[src/rtl/uc_secuenciador.sv]
// Two-phase (FETCH/EXEC) control unit for the microc datapath with a return-address stack, HALT and FAULT.
// Optional macro UC_ILLEGAL_TRAP_EN: illegal opcodes trap to FAULT instead of executing as NOP.
module uc_secuenciador #(
    parameter int STACK_DEPTH = 4,
    parameter int AW          = 10
) (
    input  logic          clk,
    input  logic          reset,
    input  logic [5:0]    opcode,
    input  logic          z,
    input  logic [AW-1:0] pc_plus1,
    output logic          pc_en,
    output logic          s_inc,
    output logic          s_ret,
    output logic [AW-1:0] ret_addr,
    output logic          s_inm,
    output logic          we3,
    output logic          wez,
    output logic [2:0]    Op,
    output logic          halted,
    output logic          fault
);
    localparam int IW  = $clog2(STACK_DEPTH);
    localparam int SPW = IW + 1;

    typedef enum logic [1:0] {
        ST_FETCH,
        ST_EXEC,
        ST_HALT,
        ST_FAULT
    } state_t;

    state_t          state_reg, state_next;
    logic [SPW-1:0]  sp_reg, sp_next;
    logic [SPW-1:0]  sp_m1;
    logic            push;
    logic            stack_full;
    logic            stack_empty;
    logic [AW-1:0]   stack_reg [STACK_DEPTH];

    assign stack_full  = (sp_reg == SPW'(STACK_DEPTH));
    assign stack_empty = (sp_reg == '0);
    assign sp_m1       = sp_reg - SPW'(1);
    assign ret_addr    = stack_empty ? '0 : stack_reg[sp_m1[IW-1:0]];

    assign halted = (state_reg == ST_HALT);
    assign fault  = (state_reg == ST_FAULT);

    always_ff @(posedge clk or negedge reset) begin
        if (!reset) begin
            state_reg <= ST_FETCH;
            sp_reg    <= '0;
        end else begin
            state_reg <= state_next;
            sp_reg    <= sp_next;
        end
    end

    // push is only raised while sp < STACK_DEPTH, so the low bits always index a valid entry
    always_ff @(posedge clk or negedge reset) begin
        if (!reset) begin
            for (int i = 0; i < STACK_DEPTH; i++) begin
                stack_reg[i] <= '0;
            end
        end else if (push) begin
            stack_reg[sp_reg[IW-1:0]] <= pc_plus1;
        end
    end

    always_comb begin
        state_next = state_reg;
        sp_next    = sp_reg;
        push       = 1'b0;
        pc_en      = 1'b0;
        s_inc      = 1'b1;
        s_ret      = 1'b0;
        s_inm      = 1'b0;
        we3        = 1'b0;
        wez        = 1'b0;
        Op         = 3'b000;
        unique case (state_reg)
            ST_FETCH: state_next = ST_EXEC;
            ST_EXEC: begin
                state_next = ST_FETCH;
                if (opcode[5]) begin
                    Op    = opcode[4:2];
                    we3   = 1'b1;
                    wez   = 1'b1;
                    pc_en = 1'b1;
                end else if (opcode[4:2] == 3'b001) begin
                    s_inm = 1'b1;
                    we3   = 1'b1;
                    pc_en = 1'b1;
                end else if (opcode[4:2] == 3'b000) begin
                    pc_en = 1'b1;
                end else begin
                    unique case (opcode[4:0])
                        5'b10000: begin
                            s_inc = 1'b0;
                            pc_en = 1'b1;
                        end
                        5'b10001: begin
                            s_inc = ~z;
                            pc_en = 1'b1;
                        end
                        5'b10010: begin
                            s_inc = z;
                            pc_en = 1'b1;
                        end
                        5'b10011: begin
                            if (stack_full) begin
                                state_next = ST_FAULT;
                            end else begin
                                push    = 1'b1;
                                sp_next = sp_reg + SPW'(1);
                                s_inc   = 1'b0;
                                pc_en   = 1'b1;
                            end
                        end
                        5'b10100: begin
                            if (stack_empty) begin
                                state_next = ST_FAULT;
                            end else begin
                                sp_next = sp_m1;
                                s_ret   = 1'b1;
                                pc_en   = 1'b1;
                            end
                        end
                        5'b11111: state_next = ST_HALT;
                        default: begin
`ifdef UC_ILLEGAL_TRAP_EN
                            state_next = ST_FAULT;
`else
                            pc_en = 1'b1;
`endif
                        end
                    endcase
                end
            end
            ST_HALT:  state_next = ST_HALT;
            ST_FAULT: state_next = ST_FAULT;
            default:  state_next = ST_FETCH;
        endcase
    end
endmodule

[config.mk]
export PLATFORM = ihp-sg13g2
export DESIGN_NAME = uc_secuenciador
export DESIGN_NICKNAME = d
export VERILOG_FILES = /design/src/rtl/uc_secuenciador.sv
export SDC_FILE = /design/constraint.sdc
export NUM_CORES = 1
export LEC_CHECK = 0
export BUFFER_PORTS_ARGS = -buffer_cell sg13g2_buf_4
export CORE_MARGIN = 22
export CORE_UTILIZATION = 52
export CTS_BUF_LIST = sg13g2_buf_4 sg13g2_buf_8
export DETAILED_ROUTE_END_ITERATION = 8
export PLACE_DENSITY_LB_ADDON = 0.3
export SLEW_MARGIN = 20
export SYNTH_ARGS = -nofsm -noshare
export SYNTH_HDL_FRONTEND = slang
export SYNTH_SLANG_ARGS = --single-unit
[constraint.sdc]
create_clock -name clk -period 1.15 [get_ports clk]
set_clock_uncertainty 0.05 [all_clocks]
set_input_delay 0 -clock clk [delete_from_list [all_inputs] [get_ports clk]]
set_output_delay 0 -clock clk [all_outputs]
set_load 0.1 [all_outputs]
==> flow_summary.ini, run 1 <==
[synth]
synth_top_cell_area_share_pct = 53.38
ys_warn_count = 1
syn_nets = 227
ys_ff_latch = 45
syn_inst = 208
avgSynthCellArea_um2 = 19.85
mappedNetlistArea_um2 = 4130
synth_compound_area_share_pct = 11.16
synth-simple-area-share_pct = 14.37
yosysUniqueCellTypes = 25
yosys.area.top_type = dfrbpq_1
synth_comb_area_leader = multiplexers
synthMuxAreaShare_pct = 17.58
ys_top_cells_by_area = dfrbpq_1 (53%), mux2_1 (18%), a221oi_1 (3.9%), o21ai_1 (3.3%), a21oi_1 (2.9%)
yosysSeqAreaShare_pct = 53.38
synth-xor-area-share_pct = 0

[timing]
fin_setup_tns_ns = 0
fmax_mhz = 887.7
min_period_over_period_pct = 97.96
tightestPinTransition_ns = 0.2792
post-route-min-period_ns = 1.127
hold_viol = 0
slew_headroom_pct = 88.86
finalSetupViolations = 0
rsz0062_at_grt = yes
slew_viol_final = 0
drv_fanout = 0

[outcome]
outcome = finished clean

[routing]
drt_wl_total_um = 7845
vias_per_cell = 6.203
dr.pass1.iters = 4
ant_nets = 0
drc = 0
initialDrtViolationCount = 57
routedWlPerCell_um = 26.06
num_vias = 1867

[cells_and_area]
largest_register_ffs = 40
diodes = 0
final_nets = 319
area_growth_pct = 34.18
layout-drive-gt1-share_pct = 30.23
postLayoutCoreUtil_pct = 71.77

[floorplan]
core_um2 = 7720
die-height_um = 133.1
taps = 0
die-width_um = 133.1
io_pins = 40
rows = 23
start_util_pct = 53.49
die-area_um2 = 17720

[power]
totalPowerFinal_mw = 2.909
p_leak_nw = 186.2
irDropWorstVdd_mv = 2.139
cellPowerDensity_nw_per_um2 = 525.0

[critical_path]
startpoint_type = flop
crit_required_ns = 1.21
path_class = reg2reg
cp_max_fo = 6
crit_path_end_kind = flop
crit_arrival_ns = 1.18

[global_routing]
grt_max_degree = 9
grt_overflow = 0
grt_antenna_before_repair = 0
grt_pass1_wl_um = 12330
first_global_vias = 1892
grt_use_total_pct = 6.193

[clocking]
numCtsBuffers = 9
cts_tree = built
cts.sinks = 45
clk_pin_slew_ns = 0.05
clk_path_buf_depth = 2
htreeDepth = 3
cts_root_buffer = buf_4
insertion_delay_ns = 0.22

[job]
drv_cap = 0

[placement]
hpwl_um = 6004
place.port_buffers = 39
gp_congestion = 0.5359

[worst_hold_path]
hold_path_class = in2reg
-- final timing paths --
kind	startpoint	cells after the start	end	slack, ns
min	opcode[0]	5	sp_reg[0]$_DFFE_PN0P_	0.08
max reg2reg	state_reg[1]$_DFF_PN0_	6	stack_reg[25]$_DFFE_PN0P_	0.02
min in group asynchronous	reset	2	state_reg[0]$_DFF_PN0_	0.29
max in group asynchronous	reset	4	stack_reg[36]$_DFFE_PN0P_	0.33
max	state_reg[1]$_DFF_PN0_	6	stack_reg[25]$_DFFE_PN0P_	0.02
min reg2reg	stack_reg[17]$_DFFE_PN0P_	1	stack_reg[17]$_DFFE_PN0P_	0.27
-- per-layer routing --
layer | up-vias | share of wire [%] | GRT usage, % | wire length [µm]
Metal1 | 973 | - | - | -
Metal4 | 0 | 2.5 | 0 | 200
Metal5 | - | 0 | 0 | 0
Metal3 | 30 | 44 | 9.922 | 3472
Metal2 | 864 | 53 | 15.53 | 4172
-- timing repair --
action,4_1_cts,5_1_grt
gates resized for setup,23,15
setup buffers,0,8
hold buffers,12,0
endpoints found under the hold margin,44,0
pin swaps,2,7
setup endpoints to repair,25,57
-- critical path, cell delays in order, from the launching register on --
cell and delay [ns]:
dfrbpq_1 0.18, nand2b_2 0.12, nor3_2 0.09, nor2b_2 0.15
nand3b_1 0.14, buf_4 0.14, mux2_1 0.14
-- cell type report --
| cell class | instances | area (µm²) |
|---|---|---|
| inverter | 4 | 21.77 |
| clock inverter | 3 | 16.33 |
| sequential | 45 | 2210 |
| multi-input combinational | 146 | 1853 |
| clock buffer | 9 | 130.6 |
| fill | 327 | 2179 |
| timing repair buffer | 94 | 1310 |
-- stage by stage --
stage	cells	worst slack [ns]	hold slack, ns	cell area [µm²]
floorplan	208	-0.04816	0.04701	4213
global placement	269	0.03074	0.1453	4922
detailed placement	269	-0.02420	0.1464	4922
CTS	293	0.004483	0.04029	5414
global route	301	-0.05443	0.07398	5541
finish	301	0.02344	0.08474	5541
-- cell families after synthesis --
logic type | count (synthesis)
mux | 40
compound gates | 43
flops | 45
buf+inv | 17
simple gates | 63
-- cells in the mapped netlist (all sizes together) --
library cell   n
o21ai         15
nor2b          7
nor4           2
nand3b         3
and4           1
dfrbpq        45
and2           6
nor3           6
a22oi          2
inv            4
nor2          13
nand3          5
nand2b        14
and3           2
mux2          40
a21oi         13
nand2          3
buf           13
a221oi        11
nand4          1
a21o           2
-- power by group --
group | internal [mW] | switching [mW] | total [mW]
sequential | 2.11 | 0.000684 | 2.11
combinational | 0.0825 | 0.0899 | 0.172
clock | 0.295 | 0.335 | 0.631
-- cell usage in the layout, fill, tap and decap left out, types with 11 or more instances in the layout --
master,n
buf_4,42
o21ai_1,15
nand2b_1,12
mux2_1,40
a221oi_1,11
dfrbpq_1,42
buf_8,16
dlygate4sd3_1,12
buf_1,23
(Power assumes the default switching activity.)
==> run 2: changes to the inputs <==
Settings changed: CORE_UTILIZATION 52 to 45.
==> flow_summary.ini, run 2 (same netlist as run 1, synthesis figures left out) <==
[timing]
fmax_mhz = 858.7
drv_fanout = 0
post-route-min-period_ns = 1.165
slew_headroom_pct = 90.19
min_period_over_period_pct = 101.3
tightestPinTransition_ns = 0.2460
finalSetupViolations = 12
slew_viol_final = 0
setup_ws_ns = -0.01456
hold_viol = 0
rsz0062_at_grt = yes

[global_routing]
grt_pass1_wl_um = 12350
grt_max_degree = 9
grt_overflow = 0
grt_use_total_pct = 5.691
first_global_vias = 1932
grt_antenna_before_repair = 0

[power]
irDropWorstVdd_mv = 5.295
p_leak_nw = 260.7
cellPowerDensity_nw_per_um2 = 517.2
totalPowerFinal_mw = 2.911

[placement]
hpwl_um = 5774
gp_congestion = 0.4964
place.port_buffers = 39
placed_area_um2 = 4942
placed_cells = 271

[clocking]
htreeDepth = 3
numCtsBuffers = 9
cts.sinks = 45
clk_path_buf_depth = 2
clk_pin_slew_ns = 0.05
cts_tree = built
insertion_delay_ns = 0.23
cts_root_buffer = buf_4

[critical_path]
crit_arrival_ns = 1.22
cp_max_fo = 7
r2r_start = state_reg[1]$_DFF_PN0_
crit_path_end_kind = flop
path_class = reg2reg
startpoint_type = flop
reg2reg_slack_ns = -0.01
r2r_cells = 7
r2r-end = stack_reg[32]$_DFFE_PN0P_
crit_required_ns = 1.21

[cells_and_area]
final_cell_area_um2 = 5628
postLayoutCoreUtil_pct = 62.35
largest_register_ffs = 40
instances_no_fill = 305
area_growth_pct = 36.29
final_nets = 323
diodes = 0
mostFrequentLayoutCells = buf_4 (41), dfrbpq_1 (41), mux2_1 (40)
layout-drive-gt1-share_pct = 31.48
n_fill_cell = 434

[routing]
num_vias = 1824
ant_nets = 0
initialDrtViolationCount = 121
dr.pass1.iters = 4
drc = 0
vias_per_cell = 5.980
routedWlPerCell_um = 25.70
drt_wl_total_um = 7837

[worst_hold_path]
hp-start = opcode[0]
hold_path_class = in2reg
holdPathEnd = sp_reg[0]$_DFFE_PN0P_
min_path_cells = 5

[floorplan]
start_util_pct = 45.75
io_pins = 40
die-area_um2 = 19540
rows = 25
die-width_um = 139.8
die-height_um = 139.8
taps = 0
core_um2 = 9027

[outcome]
outcome = finished with violations
violations = negative setup slack

[job]
drv_cap = 0
## run 2: layout make-up
type	instances	area [µm²]	share of cell area [%]
Multi-Input combinational cell	146	1867	33.17
Clock inverter	3	16.33	0.2901
Clock buffer	9	130.6	2.321
Sequential cell	45	2212	39.30
Inverter	4	21.77	0.3868
Timing Repair Buffer	98	1381	24.53
## run 2: repair_timing
action	4_1_cts	5_1_grt
setup buffers	1	9
setup endpoints to repair	30	58
resized for setup	23	25
hold buffers	12	0
pin swaps	3	17
endpoints found under the hold margin	44	0
## run 2: report_power, final
group,total [mW],internal (mW),switching (mW)
clock network,0.631,0.295,0.336
registers,2.11,2.11,0.000704
logic,0.173,0.0826,0.0907
total,2.91,2.48,0.427
## run 2: metal layers
layer / share of wire [%] / routed length, µm / track usage [%]
Metal4: 1.2 / 97 / 0
Metal5: 0 / 0 / 0
Metal2: 57 / 4432 / 14.36
Metal3: 42 / 3308 / 9.032
## run 2: worst max-delay path, cell delays in order, from the launching register on
cell      delay [ns]
dfrbpq_1        0.18
nand2b_2        0.11
nor3_2          0.10
nor2b_2         0.17
buf_1           0.11
nand2_2         0.07
buf_8           0.12
mux2_1          0.14
## run 2: how the worst max path moves through the flow
stage               cells past startpoint                   endpoint                    from
finish                                  7  stack_reg[32]$_DFFE_PN0P_  state_reg[1]$_DFF_PN0_
CTS                                     6   stack_reg[9]$_DFFE_PN0P_  state_reg[1]$_DFF_PN0_
detailed placement                      6   stack_reg[9]$_DFFE_PN0P_  state_reg[1]$_DFF_PN0_
floorplan                               3                      Op[0]  state_reg[1]$_DFF_PN0_
global route                            6  stack_reg[12]$_DFFE_PN0P_  state_reg[1]$_DFF_PN0_
global placement                        6  stack_reg[15]$_DFFE_PN0P_  state_reg[1]$_DFF_PN0_
## run 2: per-stage QoR
step,worst slack [ns],setup TNS (ns),hold WS (ns)
floorplan,-0.04816,-0.08733,0.04701
global placement,0.04139,0,0.1561
detailed placement,0.008266,0,0.1569
CTS,-0.01175,-0.02292,0.06949
global route,-0.1017,-2.920,0.09144
finish,-0.01456,-0.06770,0.08125
==> run 3: changes to the inputs <==
Settings changed: CORE_MARGIN 22 to unset.
==> flow_summary.ini, run 3 (same netlist as run 1, synthesis figures left out) <==
[routing]
routedWlPerCell_um = 25.08
drc = 0
dr_wl_metal4_um = 120
top_layer = Metal4
initialDrtViolationCount = 98
num_vias = 1813
dr.pass1.iters = 4
drt_wl_total_um = 7701
ant_nets = 0
vias_per_cell = 5.906
metal2_length_um = 4358
route.metal3.wl_um = 3221

[clocking]
clk_path_buf_depth = 2
cts_tree = built
cts.sinks = 45
insertion_delay_ns = 0.24
htreeDepth = 3
cts_root_buffer = buf_4
numCtsBuffers = 9
clk_pin_slew_ns = 0.05

[cells_and_area]
mostFrequentLayoutCells = dfrbpq_1 (42), mux2_1 (40), buf_4 (39)
n_fill_cell = 417
final_common_cell = dfrbpq_1
instances_no_fill = 307
layout-drive-gt1-share_pct = 30.94
area_growth_pct = 36.34
largest_register_ffs = 40
final_cell_area_um2 = 5630
postLayoutCoreUtil_pct = 64.97
final_nets = 325
diodes = 0

[timing]
hold_viol = 0
post-route-min-period_ns = 1.147
slew_headroom_pct = 89.18
fmax_mhz = 871.6
whs_ns = 0.05605
min_period_over_period_pct = 99.77
rsz0062_at_grt = yes
slew_viol_final = 0
finalSetupViolations = 0
drv_fanout = 0
tightestPinTransition_ns = 0.2714

[floorplan]
die-area_um2 = 17110
io_pins = 40
die-height_um = 130.8
die-width_um = 130.8
rows = 24
core_um2 = 8666
taps = 0
start_util_pct = 47.65

[placement]
placed_area_um2 = 4953
placed_cells = 271
place.port_buffers = 39
gp_congestion = 0.4847
hpwl_um = 5565

[critical_path]
cp_max_fo = 5
crit_arrival_ns = 1.22
worstPathCellList = and2_1 > a22oi_1 > buf_1 > buf_1 > buf_1 > buf_1 > buf_1 > nor3_1 > nor3_1 > a21o_1
cp_slowest_stage_delay_ns = 0.22
crit_top_cell = buf_1
startpoint_type = flop
crit_path_end_kind = flop
r2r_start = sp_reg[2]$_DFFE_PN0P_
r2r_cells = 10
cp_slowest_cell = dfrbpq_2
r2r-end = sp_reg[0]$_DFFE_PN0P_
path_class = reg2reg
reg2reg_slack_ns = 0.003
crit_required_ns = 1.22

[worst_hold_path]
holdPathEnd = state_reg[1]$_DFF_PN0_
hp-start = opcode[3]
min_path_cells = 4
hold_path_class = in2reg

[power]
power_frac_comb_pct = 5.9
p_seq_share_pct = 72.0
cellPowerDensity_nw_per_um2 = 519.7
p_int_mw = 2.483
p_sw_share_pct = 15.12
clock_power_share_pct = 22.1
irDropWorstVdd_mv = 4.251
netSwitchingPower_uw = 442.3
p_leak_nw = 236.1
totalPowerFinal_mw = 2.926

[global_routing]
grt_antenna_before_repair = 0
grt_pass1_wl_um = 12230
grt_max_degree = 9
grt_use_total_pct = 6.351
first_global_vias = 1897
grt_overflow = 0

[job]
drv_cap = 0

[outcome]
outcome = finished clean
[run 3: cell types whose count changed in the layout (fill, tap and decap cells not counted)]
cell,change
nand2_2,-1
nor2_1,-1
buf_2,+2
nand2_1,+1
buf_1,+2
nor2_2,+1
dfrbpq_2,-1
dfrbpq_1,+1
buf_4,-2
[run 3: worst max-delay path by stage]
stage / depth (start not counted) / slack [ns] / from / endpoint
2_1_floorplan: 3 / -0.05 / state_reg[1]$_DFF_PN0_ / Op[0]
6_report: 10 / 0.003 / sp_reg[2]$_DFFE_PN0P_ / sp_reg[0]$_DFFE_PN0P_
4_1_cts: 6 / -0.007 / state_reg[1]$_DFF_PN0_ / stack_reg[27]$_DFFE_PN0P_
5_1_grt: 6 / -0.09 / state_reg[1]$_DFF_PN0_ / stack_reg[15]$_DFFE_PN0P_
3_5_place_dp: 6 / -0.03 / state_reg[1]$_DFF_PN0_ / stack_reg[27]$_DFFE_PN0P_
3_3_place_gp: 6 / 0.03 / state_reg[1]$_DFF_PN0_ / stack_reg[24]$_DFFE_PN0P_
[run 3: worst max-delay path, delay by kind of cell (launching register included)]
family | cells | cell delay (ns)
AO/OA/AOI/OAI | 2 | 0.18
flip-flops | 1 | 0.22
buffers and inverters | 5 | 0.33
AND/OR/NAND/NOR | 3 | 0.25
[run 3: layout make-up]
cell class	instances	area (µm²)	area share, %
inverter	4	21.77	0.3867
clock inverter	3	16.33	0.2900
multi-input combinational	146	1867	33.16
sequential	45	2210	39.25
timing repair buffer	100	1384	24.59
clock buffer	9	130.6	2.320
[run 3: what timing repair did]
| action | CTS | global route |
|---|---|---|
| pin swaps | 1 | 15 |
| gates resized for setup | 21 | 22 |
| hold buffers | 12 | 0 |
| endpoints found under the hold margin | 42 | 0 |
| setup endpoints to repair | 24 | 56 |
| setup buffers | 3 | 10 |
[run 3: power by group through the flow]
stage | Combinational (mW) | Sequential [mW] | Clock, mW
finish | 0.174 | 2.11 | 0.646
global route | 0.187 | 2.10 | 0.718
detailed placement | 0.137 | 2.13 | 0
floorplan | 0.0472 | 2.13 | 0
CTS | 0.168 | 2.10 | 0.650
global placement | 0.135 | 2.13 | 0
[run 3: routing by layer]
layer	global-route usage, %	vias to the layer above
Metal3	9.623	24
Metal5	0	-
Metal4	0	0
Metal2	16.70	803
Metal1	-	986
[run 3: per-stage QoR]
| step | setup TNS [ns] | setup WS, ns |
|---|---|---|
| final | 0 | 0.002686 |
| after global routing | -2.485 | -0.08543 |
| after CTS | -0.01721 | -0.006915 |
| after detailed placement | -0.1772 | -0.03109 |
| after global placement | 0 | 0.02754 |
| after floorplan | -0.08733 | -0.04816 |
